The PDK used here is IHP SG13G2 with a modified .lib file: the timing, capacitance and power values were changed, while the .lef, .gds and wire RC files are unchanged. All results below are for the modified .lib, and differ from what the original PDK gives.

[src/rtl/ofdm_pkg.sv]
// Shared definitions for the OFDM cyclic-prefix insert/remove datapath:
// default geometry, CP-remover state codes and sample I/Q field positions.
package ofdm_pkg;

  // Default symbol geometry, common to the CP adder and the CP remover
  localparam int DATA_W_DEF = 22;
  localparam int NFFT_DEF   = 64;
  localparam int CP_LEN_DEF = 16;

  // Packed sample layout: I in the upper half, Q in the lower half
  localparam int I_MSB = 21;
  localparam int I_LSB = 11;
  localparam int Q_MSB = 10;
  localparam int Q_LSB = 0;

  // CP remover state codes
  typedef logic [1:0] cp_state_t;
  localparam cp_state_t ST_IDLE = 2'd0;
  localparam cp_state_t ST_SKIP = 2'd1;
  localparam cp_state_t ST_PASS = 2'd2;
  localparam cp_state_t ST_DROP = 2'd3;

  // Counter width able to hold both the prefix count and the useful-sample index
  function automatic int cnt_width(input int nfft, input int cp_len);
    int span;
    span = (nfft > cp_len + 1) ? nfft : cp_len + 1;
    return (span > 2) ? $clog2(span) : 1;
  endfunction

endpackage

[src/rtl/st_skid_buffer.sv]
// Generic 2-entry Avalon-ST skid buffer. The head register drives the
// source side directly; the skid register catches a beat pushed while the
// head is stalled. in_ready is a register meaning "a slot will be free",
// so there is no combinational path from out_ready to in_ready.
module st_skid_buffer #(
  parameter int PAYLOAD_W = 24
) (
  input  logic                 clk,
  input  logic                 rst,
  input  logic                 in_valid,
  input  logic [PAYLOAD_W-1:0] in_payload,
  output logic                 in_ready,
  output logic                 out_valid,
  output logic [PAYLOAD_W-1:0] out_payload,
  input  logic                 out_ready
);

  logic                 head_valid_r;
  logic [PAYLOAD_W-1:0] head_r;
  logic                 skid_valid_r;
  logic [PAYLOAD_W-1:0] skid_r;
  logic                 in_ready_r;

  logic                 head_valid_n_s;
  logic [PAYLOAD_W-1:0] head_n_s;
  logic                 skid_valid_n_s;
  logic [PAYLOAD_W-1:0] skid_n_s;
  logic                 push_s;
  logic                 pop_s;

  assign push_s = in_valid && in_ready_r;
  assign pop_s  = head_valid_r && out_ready;

  // Next-state of the two slots: the head refills from skid first, then from the input
  always_comb begin
    head_valid_n_s = head_valid_r;
    head_n_s       = head_r;
    skid_valid_n_s = skid_valid_r;
    skid_n_s       = skid_r;
    if (pop_s || !head_valid_r) begin
      if (skid_valid_r) begin
        head_valid_n_s = 1'b1;
        head_n_s       = skid_r;
        if (push_s) begin
          skid_valid_n_s = 1'b1;
          skid_n_s       = in_payload;
        end else begin
          skid_valid_n_s = 1'b0;
        end
      end else begin
        head_valid_n_s = push_s;
        if (push_s) begin
          head_n_s = in_payload;
        end else begin
          head_n_s = head_r;
        end
      end
    end else begin
      if (push_s) begin
        skid_valid_n_s = 1'b1;
        skid_n_s       = in_payload;
      end else begin
        skid_valid_n_s = skid_valid_r;
      end
    end
  end

  // Slot registers and the registered free-slot flag
  always_ff @(posedge clk or posedge rst) begin
    if (rst) begin
      head_valid_r <= 1'b0;
      head_r       <= '0;
      skid_valid_r <= 1'b0;
      skid_r       <= '0;
      in_ready_r   <= 1'b0;
    end else begin
      head_valid_r <= head_valid_n_s;
      head_r       <= head_n_s;
      skid_valid_r <= skid_valid_n_s;
      skid_r       <= skid_n_s;
      in_ready_r   <= !(head_valid_n_s && skid_valid_n_s);
    end
  end

  assign in_ready    = in_ready_r;
  assign out_valid   = head_valid_r;
  assign out_payload = head_r;

endmodule

[src/rtl/ofdm_cp_remover.sv]
// OFDM cyclic-prefix remover. Strips the first CP_LEN samples of every
// sop-delimited symbol, forwards the NFFT useful samples with regenerated
// sop/eop through a 2-entry skid buffer, and flags/counts malformed packets.
module ofdm_cp_remover
  import ofdm_pkg::*;
#(
  parameter int DATA_W = DATA_W_DEF,
  parameter int NFFT   = NFFT_DEF,
  parameter int CP_LEN = CP_LEN_DEF
) (
  input  logic              clk_clk,
  input  logic              reset_reset,
  input  logic [DATA_W-1:0] asi_in0_data,
  input  logic              asi_in0_valid,
  input  logic              asi_in0_startofpacket,
  input  logic              asi_in0_endofpacket,
  output logic              asi_in0_ready,
  output logic [DATA_W-1:0] aso_out0_data,
  output logic              aso_out0_valid,
  output logic              aso_out0_startofpacket,
  output logic              aso_out0_endofpacket,
  input  logic              aso_out0_ready,
  output logic              err_pulse,
  output logic [15:0]       err_count
);

  localparam int               CNT_W     = cnt_width(NFFT, CP_LEN);
  localparam logic [CNT_W-1:0] CP_LAST   = CNT_W'(CP_LEN - 1);
  localparam logic [CNT_W-1:0] NFFT_LAST = CNT_W'(NFFT - 1);
  localparam logic [CNT_W-1:0] CNT_ZERO  = CNT_W'(0);
  localparam logic [CNT_W-1:0] CNT_ONE   = CNT_W'(1);
  localparam bit               CP_ONE    = (CP_LEN == 1);

  cp_state_t        state_r;
  cp_state_t        state_n_s;
  logic [CNT_W-1:0] cnt_r;
  logic [CNT_W-1:0] cnt_n_s;
  logic             accept_s;
  logic             fwd_s;
  logic             fwd_sop_s;
  logic             fwd_eop_s;
  logic             err_s;
  logic             in_ready_s;
  logic             err_pulse_r;
  logic [15:0]      err_count_r;
  logic [DATA_W+1:0] fwd_payload_s;
  logic [DATA_W+1:0] out_payload_s;

  assign accept_s = asi_in0_valid && in_ready_s;

  // Symbol framing FSM: decides per accepted beat whether to drop or forward it
  always_comb begin
    state_n_s = state_r;
    cnt_n_s   = cnt_r;
    fwd_s     = 1'b0;
    fwd_sop_s = 1'b0;
    fwd_eop_s = 1'b0;
    err_s     = 1'b0;
    if (accept_s) begin
      case (state_r)
        ST_IDLE: begin
          if (asi_in0_startofpacket && asi_in0_endofpacket) begin
            // single-beat runt: nothing to strip, nothing to forward
            err_s = 1'b1;
          end else if (asi_in0_startofpacket) begin
            if (CP_ONE) begin
              state_n_s = ST_PASS;
              cnt_n_s   = CNT_ZERO;
            end else begin
              state_n_s = ST_SKIP;
              cnt_n_s   = CNT_ONE;
            end
          end else begin
            state_n_s = ST_IDLE;
          end
        end
        ST_SKIP: begin
          if (asi_in0_endofpacket) begin
            err_s     = 1'b1;
            state_n_s = ST_IDLE;
            cnt_n_s   = CNT_ZERO;
          end else if (asi_in0_startofpacket) begin
            // a fresh symbol start re-anchors the prefix count
            err_s   = 1'b1;
            cnt_n_s = CNT_ONE;
          end else if (cnt_r == CP_LAST) begin
            state_n_s = ST_PASS;
            cnt_n_s   = CNT_ZERO;
          end else begin
            cnt_n_s = cnt_r + CNT_ONE;
          end
        end
        ST_PASS: begin
          fwd_s     = 1'b1;
          fwd_sop_s = (cnt_r == CNT_ZERO);
          if (asi_in0_endofpacket) begin
            fwd_eop_s = 1'b1;
            err_s     = (cnt_r != NFFT_LAST) || asi_in0_startofpacket;
            state_n_s = ST_IDLE;
            cnt_n_s   = CNT_ZERO;
          end else if (cnt_r == NFFT_LAST) begin
            // symbol is complete but input has not ended: close it and drain
            fwd_eop_s = 1'b1;
            err_s     = 1'b1;
            state_n_s = ST_DROP;
            cnt_n_s   = CNT_ZERO;
          end else begin
            err_s   = asi_in0_startofpacket;
            cnt_n_s = cnt_r + CNT_ONE;
          end
        end
        ST_DROP: begin
          if (asi_in0_endofpacket) begin
            state_n_s = ST_IDLE;
          end else begin
            state_n_s = ST_DROP;
          end
        end
        default: begin
          state_n_s = ST_IDLE;
          cnt_n_s   = CNT_ZERO;
        end
      endcase
    end else begin
      state_n_s = state_r;
    end
  end

  // FSM state and beat counter
  always_ff @(posedge clk_clk or posedge reset_reset) begin
    if (reset_reset) begin
      state_r <= ST_IDLE;
      cnt_r   <= CNT_ZERO;
    end else begin
      state_r <= state_n_s;
      cnt_r   <= cnt_n_s;
    end
  end

  // Error pulse and saturating error counter; one event per accepted beat at most
  always_ff @(posedge clk_clk or posedge reset_reset) begin
    if (reset_reset) begin
      err_pulse_r <= 1'b0;
      err_count_r <= 16'h0000;
    end else begin
      err_pulse_r <= err_s;
      if (err_s && (err_count_r != 16'hFFFF)) begin
        err_count_r <= err_count_r + 16'h0001;
      end else begin
        err_count_r <= err_count_r;
      end
    end
  end

  assign fwd_payload_s = {asi_in0_data, fwd_sop_s, fwd_eop_s};

  st_skid_buffer #(
    .PAYLOAD_W (DATA_W + 2)
  ) u_out_buf (
    .clk         (clk_clk),
    .rst         (reset_reset),
    .in_valid    (fwd_s),
    .in_payload  (fwd_payload_s),
    .in_ready    (in_ready_s),
    .out_valid   (aso_out0_valid),
    .out_payload (out_payload_s),
    .out_ready   (aso_out0_ready)
  );

  assign asi_in0_ready          = in_ready_s;
  assign aso_out0_data          = out_payload_s[DATA_W+1:2];
  assign aso_out0_startofpacket = out_payload_s[1];
  assign aso_out0_endofpacket   = out_payload_s[0];
  assign err_pulse              = err_pulse_r;
  assign err_count              = err_count_r;

endmodule

[config.mk]
export PLATFORM = ihp-sg13g2
export DESIGN_NAME = ofdm_cp_remover
export DESIGN_NICKNAME = d
export VERILOG_FILES = /design/src/rtl/ofdm_pkg.sv /design/src/rtl/st_skid_buffer.sv /design/src/rtl/ofdm_cp_remover.sv
export SDC_FILE = /design/constraint.sdc
export NUM_CORES = 1
export LEC_CHECK = 0
export ABC_AREA = 1
export BUFFER_PORTS_ARGS = -buffer_cell sg13g2_buf_1
export CORE_MARGIN = 30
export CORE_UTILIZATION = 35
export DETAILED_ROUTE_END_ITERATION = 16
export LIB_FILES = /design/modified/sg13g2_stdcell_typ_1p20V_25C.lib
export PLACE_DENSITY = 0.55
export SLEW_MARGIN = 20
export SYNTH_ARGS = -nofsm -noshare
export SYNTH_HDL_FRONTEND = slang
export SYNTH_SLANG_ARGS = --single-unit
[constraint.sdc]
create_clock -name clk_clk -period 2.8 [get_ports clk_clk]
set_input_delay 0.28 -clock clk_clk [delete_from_list [all_inputs] [get_ports clk_clk]]
set_output_delay 0.28 -clock clk_clk [all_outputs]
set_load 0.01 [all_outputs]
[ihp-sg13g2_excerpts/config.mk]
# Some lines of ihp-sg13g2/config.mk
# A value set with ?= is a default, which the design's own settings replace.
export DONT_USE_CELLS += \
sg13g2_lgcp_1 \
sg13g2_sighold \
sg13g2_slgcp_1 \
sg13g2_dfrbp_2
export MIN_ROUTING_LAYER    ?= Metal2
export MAX_ROUTING_LAYER    ?= Metal5
[ihp-sg13g2_excerpts/tech.lef]
# Some lines of ihp-sg13g2/lef/sg13g2_tech.lef
LAYER Metal1
  TYPE ROUTING ;
  DIRECTION HORIZONTAL ;
  PITCH 0.42 ;
  WIDTH 0.16 ;
END Metal1
LAYER Metal2
  TYPE ROUTING ;
  DIRECTION VERTICAL ;
  PITCH 0.48 ;
  WIDTH 0.20 ;
END Metal2
LAYER Metal3
  TYPE ROUTING ;
  DIRECTION HORIZONTAL ;
  PITCH 0.42 ;
  WIDTH 0.20 ;
END Metal3
LAYER Metal4
  TYPE ROUTING ;
  DIRECTION VERTICAL ;
  PITCH 0.48 ;
  WIDTH 0.20 ;
END Metal4
LAYER Metal5
  TYPE ROUTING ;
  DIRECTION HORIZONTAL ;
  PITCH 0.42 ;
  WIDTH 0.20 ;
END Metal5
# Some lines of ihp-sg13g2/lef/sg13g2_stdcell.lef
SITE CoreSite
  CLASS CORE ;
  SIZE 0.48 BY 3.78 ;
END CoreSite
[ihp-sg13g2_excerpts/setRC.tcl]
# Some lines of ihp-sg13g2/setRC.tcl
# Resistance in kohm and capacitance in pF, per um of wire. Final timing uses extracted values instead.
set_layer_rc -layer Metal2 -resistance 2.53519E-03 -capacitance 1.69121E-04
set_layer_rc -layer Metal3 -resistance 1.54329E-03 -capacitance 1.82832E-04
set_layer_rc -layer Metal4 -resistance 6.31424E-04 -capacitance 1.66454E-04
set_layer_rc -layer Metal5 -resistance 6.84051E-04 -capacitance 8.57431E-05
set_wire_rc -signal -resistance 2.07259E-03 -capacitance 1.73072E-04
set_wire_rc -clock -resistance 2.48603E-03 -capacitance 1.44812E-04
[ihp-sg13g2_excerpts/modified/cells.lib]
/* modified .lib: these are not the original PDK's values */
/* An excerpt, not the whole library; the values are the modified ones that the flow read. Cells:
   for some kinds of gate, the type with the most total area after synthesis of run 1. Some cells of
   the worst setup path after synthesis of run 1 are included. Some of that path's arcs have their
   delay table, with only the index points near the path's slews and loads. The other tables are
   samples, cut to their first index points. Everything else is left out. */
/* /design/modified/sg13g2_stdcell_typ_1p20V_25C.lib (modified) */
library (sg13g2_stdcell_typ_1p20V_25C) {
  delay_model : table_lookup;
  capacitive_load_unit (1,pf);
  leakage_power_unit : "1pW";
  time_unit : "1ns";
  voltage_unit : "1V";
  nom_voltage : 1.2;
  power_lut_template (POWER_7x7ds1) {
    variable_1 : input_transition_time;
    variable_2 : total_output_net_capacitance;
  }
  lu_table_template (TIMING_DELAY_7x7ds1) {
    variable_1 : input_net_transition;
    variable_2 : total_output_net_capacitance;
  }
  power_lut_template (passive_POWER_7x1ds1) {
    variable_1 : input_transition_time;
  }
  cell (sg13g2_a21oi_1) {
    area : 9.072;
    cell_leakage_power : 172.86;
    pin (Y) {
      direction : "output";
      function : "!((A1*A2)+B1)";
      timing () {
        related_pin : "A1";
        timing_sense : negative_unate;
        timing_type : combinational;
        cell_rise (TIMING_DELAY_7x7ds1) {
          index_1 ("0.0186, 0.0966");
          index_2 ("0.001, 0.0234, 0.039");
          values ( \
            "0.0633288, 0.241249, 0.362794", \
            "0.0980745, 0.285069, 0.407186" \
          );
        }
      }
    }
    pin (A1) {
      direction : "input";
      capacitance : 0.00262211;
    }
    pin (A2) {
      direction : "input";
      capacitance : 0.00265306;
    }
    pin (B1) {
      direction : "input";
      capacitance : 0.00250411;
    }
  }
  cell (sg13g2_and2_1) {
    area : 9.072;
    cell_leakage_power : 299.99;
    pin (X) {
      direction : "output";
      function : "(A*B)";
      timing () {
        related_pin : "A";
        timing_sense : positive_unate;
        timing_type : combinational;
        cell_rise (TIMING_DELAY_7x7ds1) {
          index_1 ("0.0186, 0.0966");
          index_2 ("0.001, 0.0234, 0.039");
          values ( \
            "0.0616567, 0.125626, 0.16627", \
            "0.0915931, 0.156468, 0.197041" \
          );
        }
      }
    }
    pin (A) {
      direction : "input";
      capacitance : 0.00274596;
    }
    pin (B) {
      direction : "input";
      capacitance : 0.00273901;
    }
  }
  cell (sg13g2_buf_1) {
    area : 7.2576;
    cell_leakage_power : 285.721;
    pin (X) {
      direction : "output";
      function : "A";
    }
    pin (A) {
      direction : "input";
      capacitance : 0.00203705;
    }
  }
  cell (sg13g2_buf_4) {
    area : 14.5152;
    pin (X) {
      direction : "output";
      function : "A";
      timing () {
        related_pin : "A";
        timing_sense : positive_unate;
        timing_type : combinational;
        cell_rise (TIMING_DELAY_7x7ds1) {
          index_1 ("0.0186, 0.0966");
          index_2 ("0.001, 0.0936");
          values ( \
            "0.106294, 0.219708", \
            "0.168843, 0.284031" \
          );
        }
      }
    }
    pin (A) {
      direction : "input";
      capacitance : 0.00333193;
    }
  }
  cell (sg13g2_dfrbpq_1) {
    area : 48.9888;
    cell_leakage_power : 801.51;
    pin (Q) {
      direction : "output";
      function : "IQ";
      timing () {
        related_pin : "CLK";
        timing_sense : non_unate;
        timing_type : rising_edge;
        cell_rise (TIMING_DELAY_7x7ds1) {
          index_1 ("0.0186, 0.0966");
          index_2 ("0.001, 0.0234, 0.039");
          values ( \
            "0.198516, 0.281376, 0.336387", \
            "0.246231, 0.329822, 0.38498" \
          );
        }
      }
    }
    pin (CLK) {
      direction : "input";
      capacitance : 0.00238192;
      internal_power () {
        rise_power (passive_POWER_7x1ds1) {
          index_1 ("0.0186, 0.0966, 0.174");
          values ( \
            "0.0164597, 0.0158841, 0.0159235" \
          );
        }
      }
    }
    pin (D) {
      direction : "input";
      capacitance : 0.00122087;
    }
    pin (RESET_B) {
      direction : "input";
      capacitance : 0.00437453;
    }
    ff (IQ,IQN) {
      clear : "RESET_B'";
      clocked_on : "CLK";
      next_state : "D";
    }
  }
  cell (sg13g2_inv_1) {
    area : 5.4432;
    cell_leakage_power : 95.1348;
    pin (Y) {
      direction : "output";
      function : "!(A)";
      timing () {
        related_pin : "A";
        timing_sense : negative_unate;
        timing_type : combinational;
        cell_rise (TIMING_DELAY_7x7ds1) {
          index_1 ("0.0186, 0.0966");
          index_2 ("0.001, 0.0234, 0.039");
          values ( \
            "0.0255002, 0.105272, 0.15889", \
            "0.0493934, 0.15795, 0.213704" \
          );
        }
      }
    }
    pin (A) {
      direction : "input";
      capacitance : 0.00243733;
    }
  }
  cell (sg13g2_mux2_1) {
    area : 18.144;
    cell_leakage_power : 465.581;
    pin (X) {
      direction : "output";
      function : "(!S*A0)+(S*A1)";
      timing () {
        related_pin : "A0";
        timing_sense : positive_unate;
        timing_type : combinational;
        cell_rise (TIMING_DELAY_7x7ds1) {
          index_1 ("0.0186, 0.0966");
          index_2 ("0.001, 0.0234");
          values ( \
            "0.0653205, 0.123709", \
            "0.0946831, 0.153347" \
          );
        }
      }
    }
    pin (A0) {
      direction : "input";
      capacitance : 0.00261372;
    }
    pin (A1) {
      direction : "input";
      capacitance : 0.00271153;
    }
    pin (S) {
      direction : "input";
      capacitance : 0.00474729;
    }
  }
  cell (sg13g2_nand2_1) {
    area : 7.2576;
    cell_leakage_power : 113.744;
    pin (Y) {
      direction : "output";
      function : "!(A*B)";
      internal_power () {
        related_pin : "B";
        rise_power (POWER_7x7ds1) {
          index_1 ("0.0186, 0.0966");
          index_2 ("0.001, 0.0234, 0.039");
          values ( \
            "0.00187979, 0.00202197, 0.00199818", \
            "0.00173278, 0.00189078, 0.00189579" \
          );
        }
      }
    }
    pin (A) {
      direction : "input";
      capacitance : 0.00204901;
    }
    pin (B) {
      direction : "input";
      capacitance : 0.00211447;
    }
  }
  cell (sg13g2_nand2_2) {
    area : 10.8864;
    pin (Y) {
      direction : "output";
      function : "!(A*B)";
      timing () {
        related_pin : "B";
        timing_sense : negative_unate;
        timing_type : combinational;
        cell_rise (TIMING_DELAY_7x7ds1) {
          index_1 ("0.0186, 0.0966");
          index_2 ("0.001, 0.0468, 0.078");
          values ( \
            "0.0206747, 0.0758727, 0.112379", \
            "0.0409691, 0.112143, 0.149764" \
          );
        }
      }
    }
    pin (A) {
      direction : "input";
      capacitance : 0.00397005;
    }
    pin (B) {
      direction : "input";
      capacitance : 0.00405632;
    }
  }
  cell (sg13g2_nand3_1) {
    area : 9.072;
    pin (Y) {
      direction : "output";
      function : "!(A*B*C)";
      timing () {
        related_pin : "A";
        timing_sense : negative_unate;
        timing_type : combinational;
        cell_fall (TIMING_DELAY_7x7ds1) {
          index_1 ("0.0186, 0.0966, 0.174");
          index_2 ("0.001, 0.0234, 0.039");
          values ( \
            "0.0369009, 0.151404, 0.229577", \
            "0.0583133, 0.182348, 0.260966", \
            "0.0719319, 0.211956, 0.29213" \
          );
        }
      }
    }
    pin (A) {
      direction : "input";
      capacitance : 0.00204464;
    }
    pin (B) {
      direction : "input";
      capacitance : 0.00213674;
    }
    pin (C) {
      direction : "input";
      capacitance : 0.00211521;
    }
  }
  cell (sg13g2_nor2_1) {
    area : 7.2576;
    cell_leakage_power : 113.605;
    pin (Y) {
      direction : "output";
      function : "!(A+B)";
    }
    pin (A) {
      direction : "input";
      capacitance : 0.00331434;
    }
    pin (B) {
      direction : "input";
      capacitance : 0.00318178;
    }
  }
  cell (sg13g2_nor2b_2) {
    area : 12.7008;
    pin (Y) {
      direction : "output";
      function : "!(A+!B_N)";
      timing () {
        related_pin : "A";
        timing_sense : negative_unate;
        timing_type : combinational;
        cell_rise (TIMING_DELAY_7x7ds1) {
          index_1 ("0.0966, 0.174");
          index_2 ("0.001, 0.0468");
          values ( \
            "0.0497661, 0.196176", \
            "0.0598521, 0.228747" \
          );
        }
      }
    }
    pin (A) {
      direction : "input";
      capacitance : 0.0061821;
    }
    pin (B_N) {
      direction : "input";
      capacitance : 0.00292171;
    }
  }
  cell (sg13g2_o21ai_1) {
    area : 9.072;
    cell_leakage_power : 203.89;
    pin (Y) {
      direction : "output";
      function : "!((A1+A2)*B1)";
      timing () {
        related_pin : "A1";
        timing_sense : negative_unate;
        timing_type : combinational;
        cell_rise (TIMING_DELAY_7x7ds1) {
          index_1 ("0.0186, 0.0966, 0.174");
          index_2 ("0.001, 0.0234, 0.039");
          values ( \
            "0.0935781, 0.313078, 0.463378", \
            "0.133488, 0.358445, 0.509141", \
            "0.159438, 0.397271, 0.548519" \
          );
        }
      }
      internal_power () {
        related_pin : "B1";
        rise_power (POWER_7x7ds1) {
          index_1 ("0.0186, 0.0966");
          index_2 ("0.001, 0.0234");
          values ( \
            "0.00248564, 0.00323941", \
            "0.00226054, 0.00289299" \
          );
        }
      }
    }
    pin (A1) {
      direction : "input";
      capacitance : 0.00256238;
    }
    pin (A2) {
      direction : "input";
      capacitance : 0.00253886;
    }
    pin (B1) {
      direction : "input";
      capacitance : 0.00243932;
    }
  }
  cell (sg13g2_or2_1) {
    area : 9.072;
    cell_leakage_power : 303.323;
    pin (X) {
      direction : "output";
      function : "(A+B)";
      timing () {
        related_pin : "A";
        timing_sense : positive_unate;
        timing_type : combinational;
        cell_rise (TIMING_DELAY_7x7ds1) {
          index_1 ("0.0186, 0.0966, 0.174");
          index_2 ("0.001, 0.0234");
          values ( \
            "0.0755314, 0.163937", \
            "0.125331, 0.214438", \
            "0.157446, 0.247718" \
          );
        }
      }
    }
    pin (A) {
      direction : "input";
      capacitance : 0.00244406;
    }
    pin (B) {
      direction : "input";
      capacitance : 0.00227415;
    }
  }
  cell (sg13g2_xnor2_1) {
    area : 14.5152;
    cell_leakage_power : 449.912;
    pin (Y) {
      direction : "output";
      function : "!(A^B)";
      timing () {
        related_pin : "A";
        timing_sense : non_unate;
        timing_type : combinational;
        cell_rise (TIMING_DELAY_7x7ds1) {
          index_1 ("0.0186, 0.0966");
          index_2 ("0.001, 0.0234");
          values ( \
            "0.0446048, 0.15286", \
            "0.067189, 0.179238" \
          );
        }
      }
    }
    pin (A) {
      direction : "input";
      capacitance : 0.00455365;
    }
    pin (B) {
      direction : "input";
      capacitance : 0.00412153;
    }
  }
}
(results with the modified .lib)
# Cells and area after synthesis of run 1, for the excerpt's cell types
[synth_cells_by_type]
columns = ["lib_cell", "count", "total_area_um2"]
rows = [
  ["dfrbpq_1", 76, 3723.1],
  ["nand2_1", 99, 718.5],
  ["o21ai_1", 53, 480.8],
  ["mux2_1", 22, 399.2],
  ["inv_1", 47, 255.8],
  ["nand3_1", 20, 181.4],
  ["xnor2_1", 8, 116.1],
  ["nor2_1", 15, 108.9],
  ["nand2_2", 9, 98.0],
  ["buf_1", 12, 87.1],
  ["a21oi_1", 8, 72.6],
  ["nor2b_2", 3, 38.1],
  ["or2_1", 2, 18.1],
  ["buf_4", 1, 14.5],
  ["and2_1", 1, 9.1],
  ["other types (12)", 30, 348.2],
  ["total", 406, 6669.6],
]

# Worst setup path after synthesis of run 1, arc by arc
# No wires, ideal clock.
[synth_launch]
path_type = "reg2reg"
launch_clock_arrival_ns = 0.0000
[synth_path_arcs]
columns = ["lib_cell", "pins", "edge_in_out", "in_slew_ns", "load_cap_pF", "arc_delay_ns", "t_out_ns"]
rows = [
  ["dfrbpq_1", "CLK->Q", "rise->rise", 0.0000, 0.0236, 0.2704, 0.2704],
  ["nand3_1", "A->Y", "rise->fall", 0.1317, 0.0101, 0.1179, 0.3883],
  ["nor2b_2", "A->Y", "fall->rise", 0.1020, 0.0088, 0.0756, 0.4638],
  ["nand4_1", "A->Y", "rise->fall", 0.0661, 0.0101, 0.1241, 0.5879],
  ["nor2b_2", "A->Y", "fall->rise", 0.1291, 0.0090, 0.0814, 0.6693],
  ["nand4_1", "A->Y", "rise->fall", 0.0709, 0.0101, 0.1256, 0.7948],
  ["nor2b_2", "A->Y", "fall->rise", 0.1293, 0.0104, 0.0861, 0.8810],
  ["nand4_1", "A->Y", "rise->fall", 0.0760, 0.0055, 0.0951, 0.9760],
  ["nand2_2", "A->Y", "fall->rise", 0.0913, 0.0179, 0.0591, 1.0352],
  ["buf_4", "A->X", "rise->rise", 0.0558, 0.0207, 0.1605, 1.1956],
  ["nand3_1", "A->Y", "rise->fall", 0.0588, 0.0039, 0.0633, 1.2590],
  ["nand2_2", "B->Y", "fall->rise", 0.0586, 0.0012, 0.0314, 1.2903],
]
[synth_capture]
t_arrival_ns = 1.2903
required_time_ns = 2.6530
path_slack_ns = 1.3627

(results with the modified .lib)
==> impl_metrics.json, run 1 <==
{
  "dp_hpwl_mm": 9.89,
  "die_h_um": 198,
  "startpoint": "err_count[0]",
  "antenna_cells": 0,
  "synthCells": 406,
  "layout-drive-gt1-share": 0.0638,
  "start_util": 0.356,
  "violations": "fanout limit",
  "period_minus_slack_ps": 1700,
  "core.rowCount": 36,
  "crit_arrival_ps": 2060,
  "tap_cells": 0,
  "synth-seq-cells": 76,
  "final_hold_viol_count": 0,
  "wl_per_cell_um": 24.0,
  "slew_headroom": 0.831,
  "fp.dieW_um": 198,
  "cts_tree": "built",
  "syn_to_final_growth_pct": 15.6,
  "worst_slew_pin_slew_ps": 423,
  "setup_viol": 0,
  "dieArea_um2": 39200,
  "placeableCoreArea_um2": 18700,
  "portBuffers": 70,
  "path_max_fanout": 8,
  "final_util": 0.411,
  "crit_path_end": "err_count[0]",
  "r2r-start": "err_count[0]",
  "finalCritPeriodShare": 0.606,
  "worstSetupEndpointType": "flop",
  "syn_area_per_cell_um2": 16.4,
  "drt-metal2-wl_mm": 6.22,
  "syn_nets": 434,
  "final.setup_skew_ps": 5.92,
  "cts.sink_count": 76,
  "dr.pass1.iters": 4,
  "synth_compound_area_frac": 0.0917,
  "drc": 0,
  "p_per_area_nw_per_um2": 597,
  "yosys.area_share.simple": 0.198,
  "start_kind": "flop",
  "grt_pass1_vias": 3073,
  "crit_required_ps": 3160,
  "drt-initial-drc-count": 108,
  "drv_cap": 0,
  "yosys-top-cells-count": "nand2_1, dfrbpq_1, o21ai_1, inv_1, mux2_1",
  "io_pins": 71,
  "wl_metal3_mm": 6.09,
  "cts_made_buffers": 17,
  "rsz0062_at_grt": "no",
  "cts_setup_buffers": 0,
  "synth_top_cell_by_area": "dfrbpq_1",
  "grt_start_max_net_pins": 17,
  "highest_layer": "Metal4",
  "syn_area_um2": 6670,
  "h-tree-depth": 4,
  "clockBufferDepth": 2,
  "clk_latency_ps": 510,
  "gp_congestion": 0.525,
  "synth_mux_area_frac": 0.0598,
  "fmax_mhz": 589,
  "grt_usage": 0.0446,
  "antenna_found_initial": 0,
  "synth_area_leaders": "dfrbpq_1, nand2_1, o21ai_1",
  "ys_warn_count": 1,
  "synthXorXnorAreaFrac": 0.0305,
  "hold_path_class": "primary input to flop",
  "p_leak_nw": 1380,
  "ctsResizeCount": 0,
  "grt_pass1_wl_mm": 19.7,
  "wirelength_mm": 12.4,
  "rrSetupSlack_ps": 1100,
  "root_buffer": "buf_4",
  "ctsHoldBuffers": 0,
  "drv_fanout": 1,
  "ant_nets": 0,
  "tns_ps": 0,
  "critPathKind": "flop to flop",
  "vias": 2822,
  "r2r-end": "err_count[0]",
  "synth.distinct_cells": 27,
  "reg2reg_depth": 11,
  "vdd_ir_drop_max_uv": 3690,
  "clkTransAtPathRegs_ps": 50,
  "overflow": 0,
  "synth_comb_area_leader": "simple AND/OR/NAND/NOR gates",
  "metal4_length_um": 70,
  "worstHoldStart": "asi_in0_data[9]",
  "vias_per_cell": 5.46,
  "synth_top_area_frac": 0.558,
  "drv_slew": 0,
  "synthFlopType": "dfrbpq_1",
  "synth.most_common_cell": "nand2_1",
  "outcome": "complete, but fails checks",
  "layout.nets": 543,
  "synth_seq_area_share": 0.558
}
[critical path, stage by stage, from the launching register on]
cell and delay [ps]:
dfrbpq_1 300, nand3_1 130, nor2b_2 90, nand4_1 140, nor2b_2 90, nand4_1 140
nor2b_2 100, nand4_1 110, nand2_2 60, buf_1 240, nand3_1 100, nand2_2 40
[power by group]
part,switching [W],internal (W)
Sequential,0.000124,0.00299
Combinational,0.000360,0.000421
Clock,0.000258,0.000447
[logic make-up after synthesis]
family | after synthesis
AND/OR/NAND/NOR | 163
AO/OA/AOI/OAI | 66
flip-flops | 76
XOR/XNOR | 14
buffers and inverters | 65
multiplexers | 22
[registers in the layout, summed over array words and instances, names as in the netlist]
name                    cells
u_out_buf.in_ready          1
u_out_buf.out_payload      24
state_r                     2
cnt_r                       6
u_out_buf.skid_r           24
u_out_buf.skid_valid_r      1
err_pulse                   1
err_count                  16
u_out_buf.out_valid         1
[metrics by stage]
stage               power [W]  setup WS (ps)  instance area, um^2  hold slack, ps  cells
global route          0.00482            883                 7710            4.95    517
detailed placement    0.00397           1080                 7300             340    496
finish                0.00460           1100                 7710            26.5    517
floorplan             0.00370            779                 6670             321    406
CTS                   0.00466           1060                 7710            10.7    517
global placement      0.00395           1100                 7300             336    496
[cell type report]
cell class / instances / area, um^2
inverter: 48 / 263
clock inverter: 4 / 21.8
timing repair buffer: 107 / 778
clock buffer: 17 / 392
sequential: 76 / 3720
multi-input combinational: 265 / 2530
fill: 1193 / 11000
[routing by layer]
| metal | global-route usage | vias to the layer above |
|---|---|---|
| Metal1 | - | 1587 |
| Metal2 | 0.102 | 1220 |
| Metal3 | 0.0783 | 15 |
| Metal4 | 0 | 0 |
| Metal5 | 0 | - |
[layout by cell type (no fill, tap or decap), types with 6 or more instances in the layout]
cell      netlist  routed
xnor2_1         8       8
nor2_1         15      15
dfrbpq_1       76      76
mux2_1         22      22
nand2_1        99      99
nand2_2         9       9
buf_8           1      16
xor2_1          6       6
nand3_1        20      20
o21ai_1        53      53
buf_1          12     106
inv_1          47      51
a21oi_1         8       8
[worst min path at each step]
stage / endpoint / slack (ps) / cells past startpoint
5_1_grt: u_out_buf.skid_r[11] / 5 / 3
4_1_cts: u_out_buf.skid_r[11] / 10 / 3
6_report: u_out_buf.skid_r[11] / 30 / 3
3_5_place_dp: u_out_buf.skid_r[0] / 340 / 2
3_3_place_gp: u_out_buf.skid_r[14] / 340 / 2
2_1_floorplan: u_out_buf.skid_r[1] / 320 / 2
No activity file was read; power rests on OpenSTA's default activity.
==> run 2, diff against run 1 <==
--- a/config.mk
+++ b/config.mk
@@ -5,13 +5,13 @@
 export SDC_FILE = /design/constraint.sdc
 export NUM_CORES = 1
 export LEC_CHECK = 0
-export ABC_AREA = 1
+export ABC_AREA = 0
 export BUFFER_PORTS_ARGS = -buffer_cell sg13g2_buf_1
 export CORE_MARGIN = 30
 export CORE_UTILIZATION = 35
 export DETAILED_ROUTE_END_ITERATION = 16
 export LIB_FILES = /design/modified/sg13g2_stdcell_typ_1p20V_25C.lib
-export PLACE_DENSITY = 0.55
+export PLACE_DENSITY = 0.57
 export SLEW_MARGIN = 20
 export SYNTH_ARGS = -nofsm -noshare
 export SYNTH_HDL_FRONTEND = slang
==> constraint.sdc (replaced) <==
create_clock -name clk_clk -period 1.5 [get_ports clk_clk]
set_input_delay 0.15 -clock clk_clk [delete_from_list [all_inputs] [get_ports clk_clk]]
set_output_delay 0.15 -clock clk_clk [all_outputs]
set_load 0.01 [all_outputs]
(results with the modified .lib)
==> run 2 against run 1 <==
The flow still finishes with violations (fanout limit). Combinational power down 1%. Non-clock buffer count grew 37. Via count increased by 2.5%. Hold slack better by 60 ps. First-iteration DRC count rose by 31%. Wire length grew 4.9%. Sequential power rose by 64%. Critical endpoint is now cnt_r[2].
==> impl_metrics.json, run 2 <==
{
  "rsz0062_at_grt": "yes",
  "violations": "fanout limit",
  "num-fill-cells": 1126,
  "outcome": "complete, but fails checks",
  "grt_usage": 0.0457,
  "worst_slew_pin_slew_ps": 273,
  "synth_top_cell_by_area": "dfrbpq_1",
  "layout-drive-gt1-share": 0.0931,
  "metal4_length_um": 227,
  "p_leak_nw": 1380,
  "synth_area_leaders": "dfrbpq_1, mux2_1, o21ai_1",
  "layout.nets": 520,
  "drv_fanout": 1,
  "core.rowCount": 36,
  "reg2reg_depth": 6,
  "rrSetupSlack_ps": 80,
  "wl_metal3_mm": 5.54,
  "cts_made_buffers": 17,
  "busiest_layer": "Metal2",
  "use_metal3": 0.0714,
  "syn_to_final_growth_pct": 23.3,
  "hold_path_class": "primary input to flop",
  "placeableCoreArea_um2": 18700,
  "drt-metal2-wl_mm": 7.23,
  "synthCells": 348,
  "r2r-start": "state_r[1]",
  "grt_start_max_net_pins": 17,
  "drt-initial-drc-count": 141,
  "final_common_cell": "buf_1",
  "crit_path_end": "cnt_r[2]",
  "cp.depth": 8,
  "grt_pass1_wl_mm": 20.1,
  "crit_arrival_ps": 1810,
  "crit_required_ps": 1820,
  "setup_viol": 0,
  "drc": 0,
  "final_hold_viol_count": 0,
  "mostFrequentLayoutCells": "buf_1, dfrbpq_1, o21ai_1",
  "die_h_um": 198,
  "overflow": 0,
  "finalCritPeriodShare": 0.990,
  "vias_per_cell": 5.85,
  "critPathTopFamily": "buffers and inverters",
  "wl_per_cell_um": 26.3,
  "vias": 2892,
  "dp_hpwl_mm": 10.1,
  "setup_ws_ps": 14.9,
  "antenna_cells": 0,
  "crit_path_frequent_cell": "buf_1",
  "synth_top_area_frac": 0.562,
  "critPathKind": "primary input to flop",
  "syn_area_per_cell_um2": 19.0,
  "tap_cells": 0,
  "synthFlopType": "dfrbpq_1",
  "synth.most_common_cell": "dfrbpq_1",
  "final.setup_skew_ps": 4.95,
  "cts.sink_count": 76,
  "dr.pass1.iters": 4,
  "path_max_fanout": 6,
  "root_buffer": "buf_4",
  "ys_warn_count": 1,
  "start_kind": "primary input",
  "gr-usage-metal4": 0.000340,
  "slowest_stage": "dlygate4sd3_1",
  "gr-usage-metal2": 0.116,
  "io_pins": 71,
  "gp_congestion": 0.504,
  "ant_nets": 0,
  "synth_seq_area_share": 0.562,
  "tns_ps": 0,
  "crit_chain": "dlygate4sd3_1, buf_1, buf_1, o21ai_1, buf_1, and4_1, a21oi_1, o21ai_1",
  "synth.distinct_cells": 32,
  "dieArea_um2": 39000,
  "syn_nets": 376,
  "worst-path-buf-inv": 4,
  "period_minus_slack_ps": 1490,
  "slowest_delay_ps": 530,
  "drv_cap": 0,
  "drv_slew": 0,
  "start_util": 0.355,
  "startpoint": "asi_in0_endofpacket",
  "wirelength_mm": 13.0,
  "worstSetupEndpointType": "flop",
  "portBuffers": 70,
  "clkTransAtPathRegs_ps": 50,
  "grt_pass1_vias": 3123,
  "r2r-end": "cnt_r[5]",
  "yosys-top-cells-count": "dfrbpq_1, o21ai_1, nand2_1, a21oi_1, and2_1",
  "h-tree-depth": 4,
  "vdd_ir_drop_max_uv": 8150,
  "antenna_found_initial": 0,
  "fp.dieW_um": 198,
  "cts_tree": "built",
  "syn_area_um2": 6620,
  "clockBufferDepth": 2,
  "clk_latency_ps": 510,
  "fmax_mhz": 673,
  "slew_headroom": 0.891,
  "dp_slack_ps": 45.1,
  "synth-seq-cells": 76,
  "p_per_area_nw_per_um2": 884
}
-- run 2: layer usage --
metal / share of wire / vias to the layer above
Metal5: 0 / -
Metal4: 0.017 / 0
Metal3: 0.43 / 43
Metal2: 0.56 / 1288
Metal1: - / 1561
-- run 2: repair_timing --
action	in CTS	in global routing
endpoints found under the setup margin	0	9
endpoints found under the hold margin	49	1
gates resized for setup	0	7
setup buffers	0	0
hold buffers	26	1
-- run 2: how the worst min path moves through the flow --
stage / start / to / slack, ps / cells past startpoint
after CTS: asi_in0_valid / u_out_buf.skid_r[1] / 3 / 5
final: asi_in0_startofpacket / state_r[0] / 90 / 3
after global placement: u_out_buf.out_payload[16] / u_out_buf.out_payload[16] / 330 / 2
after floorplan: asi_in0_data[21] / u_out_buf.skid_r[23] / 270 / 1
after detailed placement: err_count[3] / err_count[3] / 330 / 1
after global routing: asi_in0_startofpacket / state_r[0] / 60 / 3
-- run 2: cell type report --
type / count / area [um^2] / area share
sequential: 76 / 3720 / 0.456
multi-input combinational: 245 / 2550 / 0.312
timing repair buffer: 144 / 1430 / 0.175
clock buffer: 17 / 392 / 0.0480
inverter: 8 / 47.2 / 0.00578
clock inverter: 4 / 21.8 / 0.00267
-- run 2: power by group --
part / switching, W / internal [W]
clock: 0.000481 / 0.000835
sequential: 0.000153 / 0.00498
combinational: 0.000368 / 0.000403
-- run 2: kinds of logic after synthesis --
logic type,count (synthesis),synth area share
AND/OR/NAND/NOR,132,0.180
buffers and inverters,27,0.0542
AO/OA/AOI/OAI,75,0.107
multiplexers,25,0.0685
flip-flops,76,0.562
XOR/XNOR,13,0.0285
-- run 2: tightest hold or removal path, delay by kind of cell --
kind	cells	cell delay [ps]
buffers and inverters	1	160
AOI/OAI and AO/OA	1	110
and+or+nand+nor	1	120
-- run 2: per-stage QoR --
stage | hold WS [ps] | cells | utilization | area (um^2) | power [W]
after global routing | 63.6 | 494 | 0.437 | 8160 | 0.00749
after floorplan | 275 | 348 | - | 6630 | 0.00563
after CTS | 3.21 | 493 | 0.435 | 8130 | 0.00729
after global placement | 326 | 446 | 0.390 | 7290 | 0.00593
final | 86.9 | 494 | 0.437 | 8160 | 0.00722
after detailed placement | 326 | 446 | 0.390 | 7290 | 0.00596
==> run 3, diff against run 2 <==
--- a/config.mk
+++ b/config.mk
@@ -7,11 +7,13 @@
 export LEC_CHECK = 0
 export ABC_AREA = 0
 export BUFFER_PORTS_ARGS = -buffer_cell sg13g2_buf_1
+export CELL_PAD_IN_SITES_DETAIL_PLACEMENT = 0
+export CELL_PAD_IN_SITES_GLOBAL_PLACEMENT = 1
 export CORE_MARGIN = 30
 export CORE_UTILIZATION = 35
 export DETAILED_ROUTE_END_ITERATION = 16
 export LIB_FILES = /design/modified/sg13g2_stdcell_typ_1p20V_25C.lib
-export PLACE_DENSITY = 0.57
+export PLACE_DENSITY = 0.68
 export SLEW_MARGIN = 20
 export SYNTH_ARGS = -nofsm -noshare
 export SYNTH_HDL_FRONTEND = slang
(results with the modified .lib)
==> run 3 against run 2 <==
Largest power group unchanged. Sequential share of layout area is 0.13 points higher. Utilization is 0.078 points lower. Worst setup slack better by 46 ps. Cell count is 1.4% higher. The flow still finishes with violations (fanout limit). Critical path depth is 2 lower. Non-clock buffer count is 7 higher. Combinational power hardly changed. Maximum frequency is 3.2% higher. Wire length is 0.76% lower. Sequential power hardly changed. Clock skew hardly changed. Largest cell class unchanged. Highest routed layer unchanged.
==> impl_metrics.json, run 3 (synthesized netlist as in run 2, its figures left out) <==
{
  "outcome": "complete, but fails checks",
  "violations": "fanout limit",
  "pwr-share-seq": 0.711,
  "dp_slack_ps": 43.6,
  "dr.pass1.iters": 4,
  "cts_tree": "built",
  "wl_per_cell_um": 25.7,
  "cts_made_buffers": 17,
  "setup_viol": 0,
  "final_common_cell": "buf_1",
  "p_per_area_nw_per_um2": 885,
  "dieArea_um2": 39000,
  "power_frac_comb": 0.107,
  "vias": 2901,
  "antenna_found_initial": 0,
  "final_hold_viol_count": 0,
  "final.setup_skew_ps": 4.79,
  "clockBufferDepth": 2,
  "fmax_mhz": 695,
  "final_cells": 501,
  "wl_metal3_mm": 5.65,
  "drc": 0,
  "dp_hpwl_mm": 10.1,
  "wirelength_mm": 12.9,
  "drt-initial-drc-count": 188,
  "postPlaceCellArea_um2": 7250,
  "num-fill-cells": 1142,
  "cts.sink_count": 76,
  "die_h_um": 198,
  "drt-metal2-wl_mm": 6.97,
  "portBuffers": 70,
  "syn_to_final_growth_pct": 23.0,
  "hold_path_class": "primary input to flop",
  "crit_required_ps": 1860,
  "placeableCoreArea_um2": 18700,
  "p_sw_frac": 0.139,
  "metal4_length_um": 265,
  "p_leak_nw": 1370,
  "drv_fanout": 1,
  "power_switching_w": 0.00100,
  "clk_latency_ps": 510,
  "dp.cells": 453,
  "power_w": 0.00722,
  "drv_cap": 0,
  "start_util": 0.355,
  "worstSetupEndpointType": "flop",
  "grt_usage": 0.0453,
  "tap_cells": 0,
  "drv_slew": 0,
  "p_clk_frac": 0.182,
  "layout-drive-gt1-share": 0.0938,
  "crit_arrival_ps": 1800,
  "multi_input_area_um2": 2560,
  "antenna_cells": 0,
  "clkTransAtPathRegs_ps": 50,
  "fp.dieW_um": 198,
  "gp_congestion": 0.508,
  "ant_nets": 0,
  "regArea_um2": 3730,
  "stdcell_area_um2": 8150,
  "grt_start_max_net_pins": 17,
  "io_pins": 71,
  "p_int_w": 0.00621,
  "mostFrequentLayoutCells": "buf_1, dfrbpq_1, o21ai_1",
  "critPathKind": "flop to flop",
  "core.rowCount": 36,
  "grt_pass1_vias": 3070,
  "period_minus_slack_ps": 1440,
  "vdd_ir_drop_max_uv": 14700,
  "layout.nets": 527,
  "slew_headroom": 0.885,
  "setup_ws_ps": 61.0,
  "h-tree-depth": 4,
  "root_buffer": "buf_4",
  "finalCritPeriodShare": 0.959,
  "worst_slew_pin_slew_ps": 289,
  "overflow": 0,
  "grt_pass1_wl_mm": 19.8,
  "rsz0062_at_grt": "yes",
  "start_kind": "flop",
  "vias_per_cell": 5.79,
  "path_max_fanout": 7
}
==> run 3: worst paths after layout <==
path | startpoint | to | slack [ps] | depth (start not counted)
setup / recovery | cnt_r[4] | err_count[14] | 60 | 6
hold / removal | aso_out0_ready | u_out_buf.skid_valid_r | 20 | 4
setup reg to reg | cnt_r[4] | err_count[14] | 60 | 6
hold reg to reg | err_count[3] | err_count[3] | 340 | 1
max in group asynchronous | reset_reset | u_out_buf.out_payload[16] | 340 | 5
min in group asynchronous | reset_reset | state_r[1] | 550 | 3
==> run 3: layout make-up <==
class                           instances  area share
Inverter                                8     0.00579
Multi-Input combinational cell        245       0.314
Timing Repair Buffer                  151       0.173
Clock inverter                          4     0.00267
Sequential cell                        76       0.457
Clock buffer                           17      0.0481
==> run 3: through the flow <==
stage / TNS (ps) / util / hold slack, ps
after floorplan: 0 / - / 275
after global placement: 0 / 0.388 / 324
after detailed placement: 0 / 0.388 / 331
after CTS: 0 / 0.431 / 7.93
after global routing: -41.2 / 0.436 / 23.8
final: 0 / 0.436 / 24.0
==> run 3: timing repair <==
action,in CTS,in global routing
setup endpoints to repair,0,32
hold buffers,24,0
resized for setup,0,15
hold endpoints to repair,47,0
setup buffers,0,3
==> run 3: worst max-delay path: stages (launching register included) <==
cell and delay [ps]:
dfrbpq_1 300, and3_1 180, a21o_1 160, and4_1 230, buf_2 220, nand3_1 90, mux2_1 120
==> run 3: power by group through the flow <==
stage | logic (W) | registers [W] | clock network (W)
after floorplan | 0.000392 | 0.00524 | 0
after global placement | 0.000748 | 0.00518 | 0
after detailed placement | 0.000756 | 0.00520 | 0
after CTS | 0.000797 | 0.00513 | 0.00135
after global routing | 0.000879 | 0.00517 | 0.00143
final | 0.000773 | 0.00513 | 0.00131
==> run 3: layer usage <==
metal   GRT usage  part of all wire  vias to the layer above
Metal1          -                 -                     1578
Metal2      0.110              0.54                     1283
Metal3     0.0744              0.44                       40
Metal4   0.000680             0.021                        0
Metal5          0                 0                        -
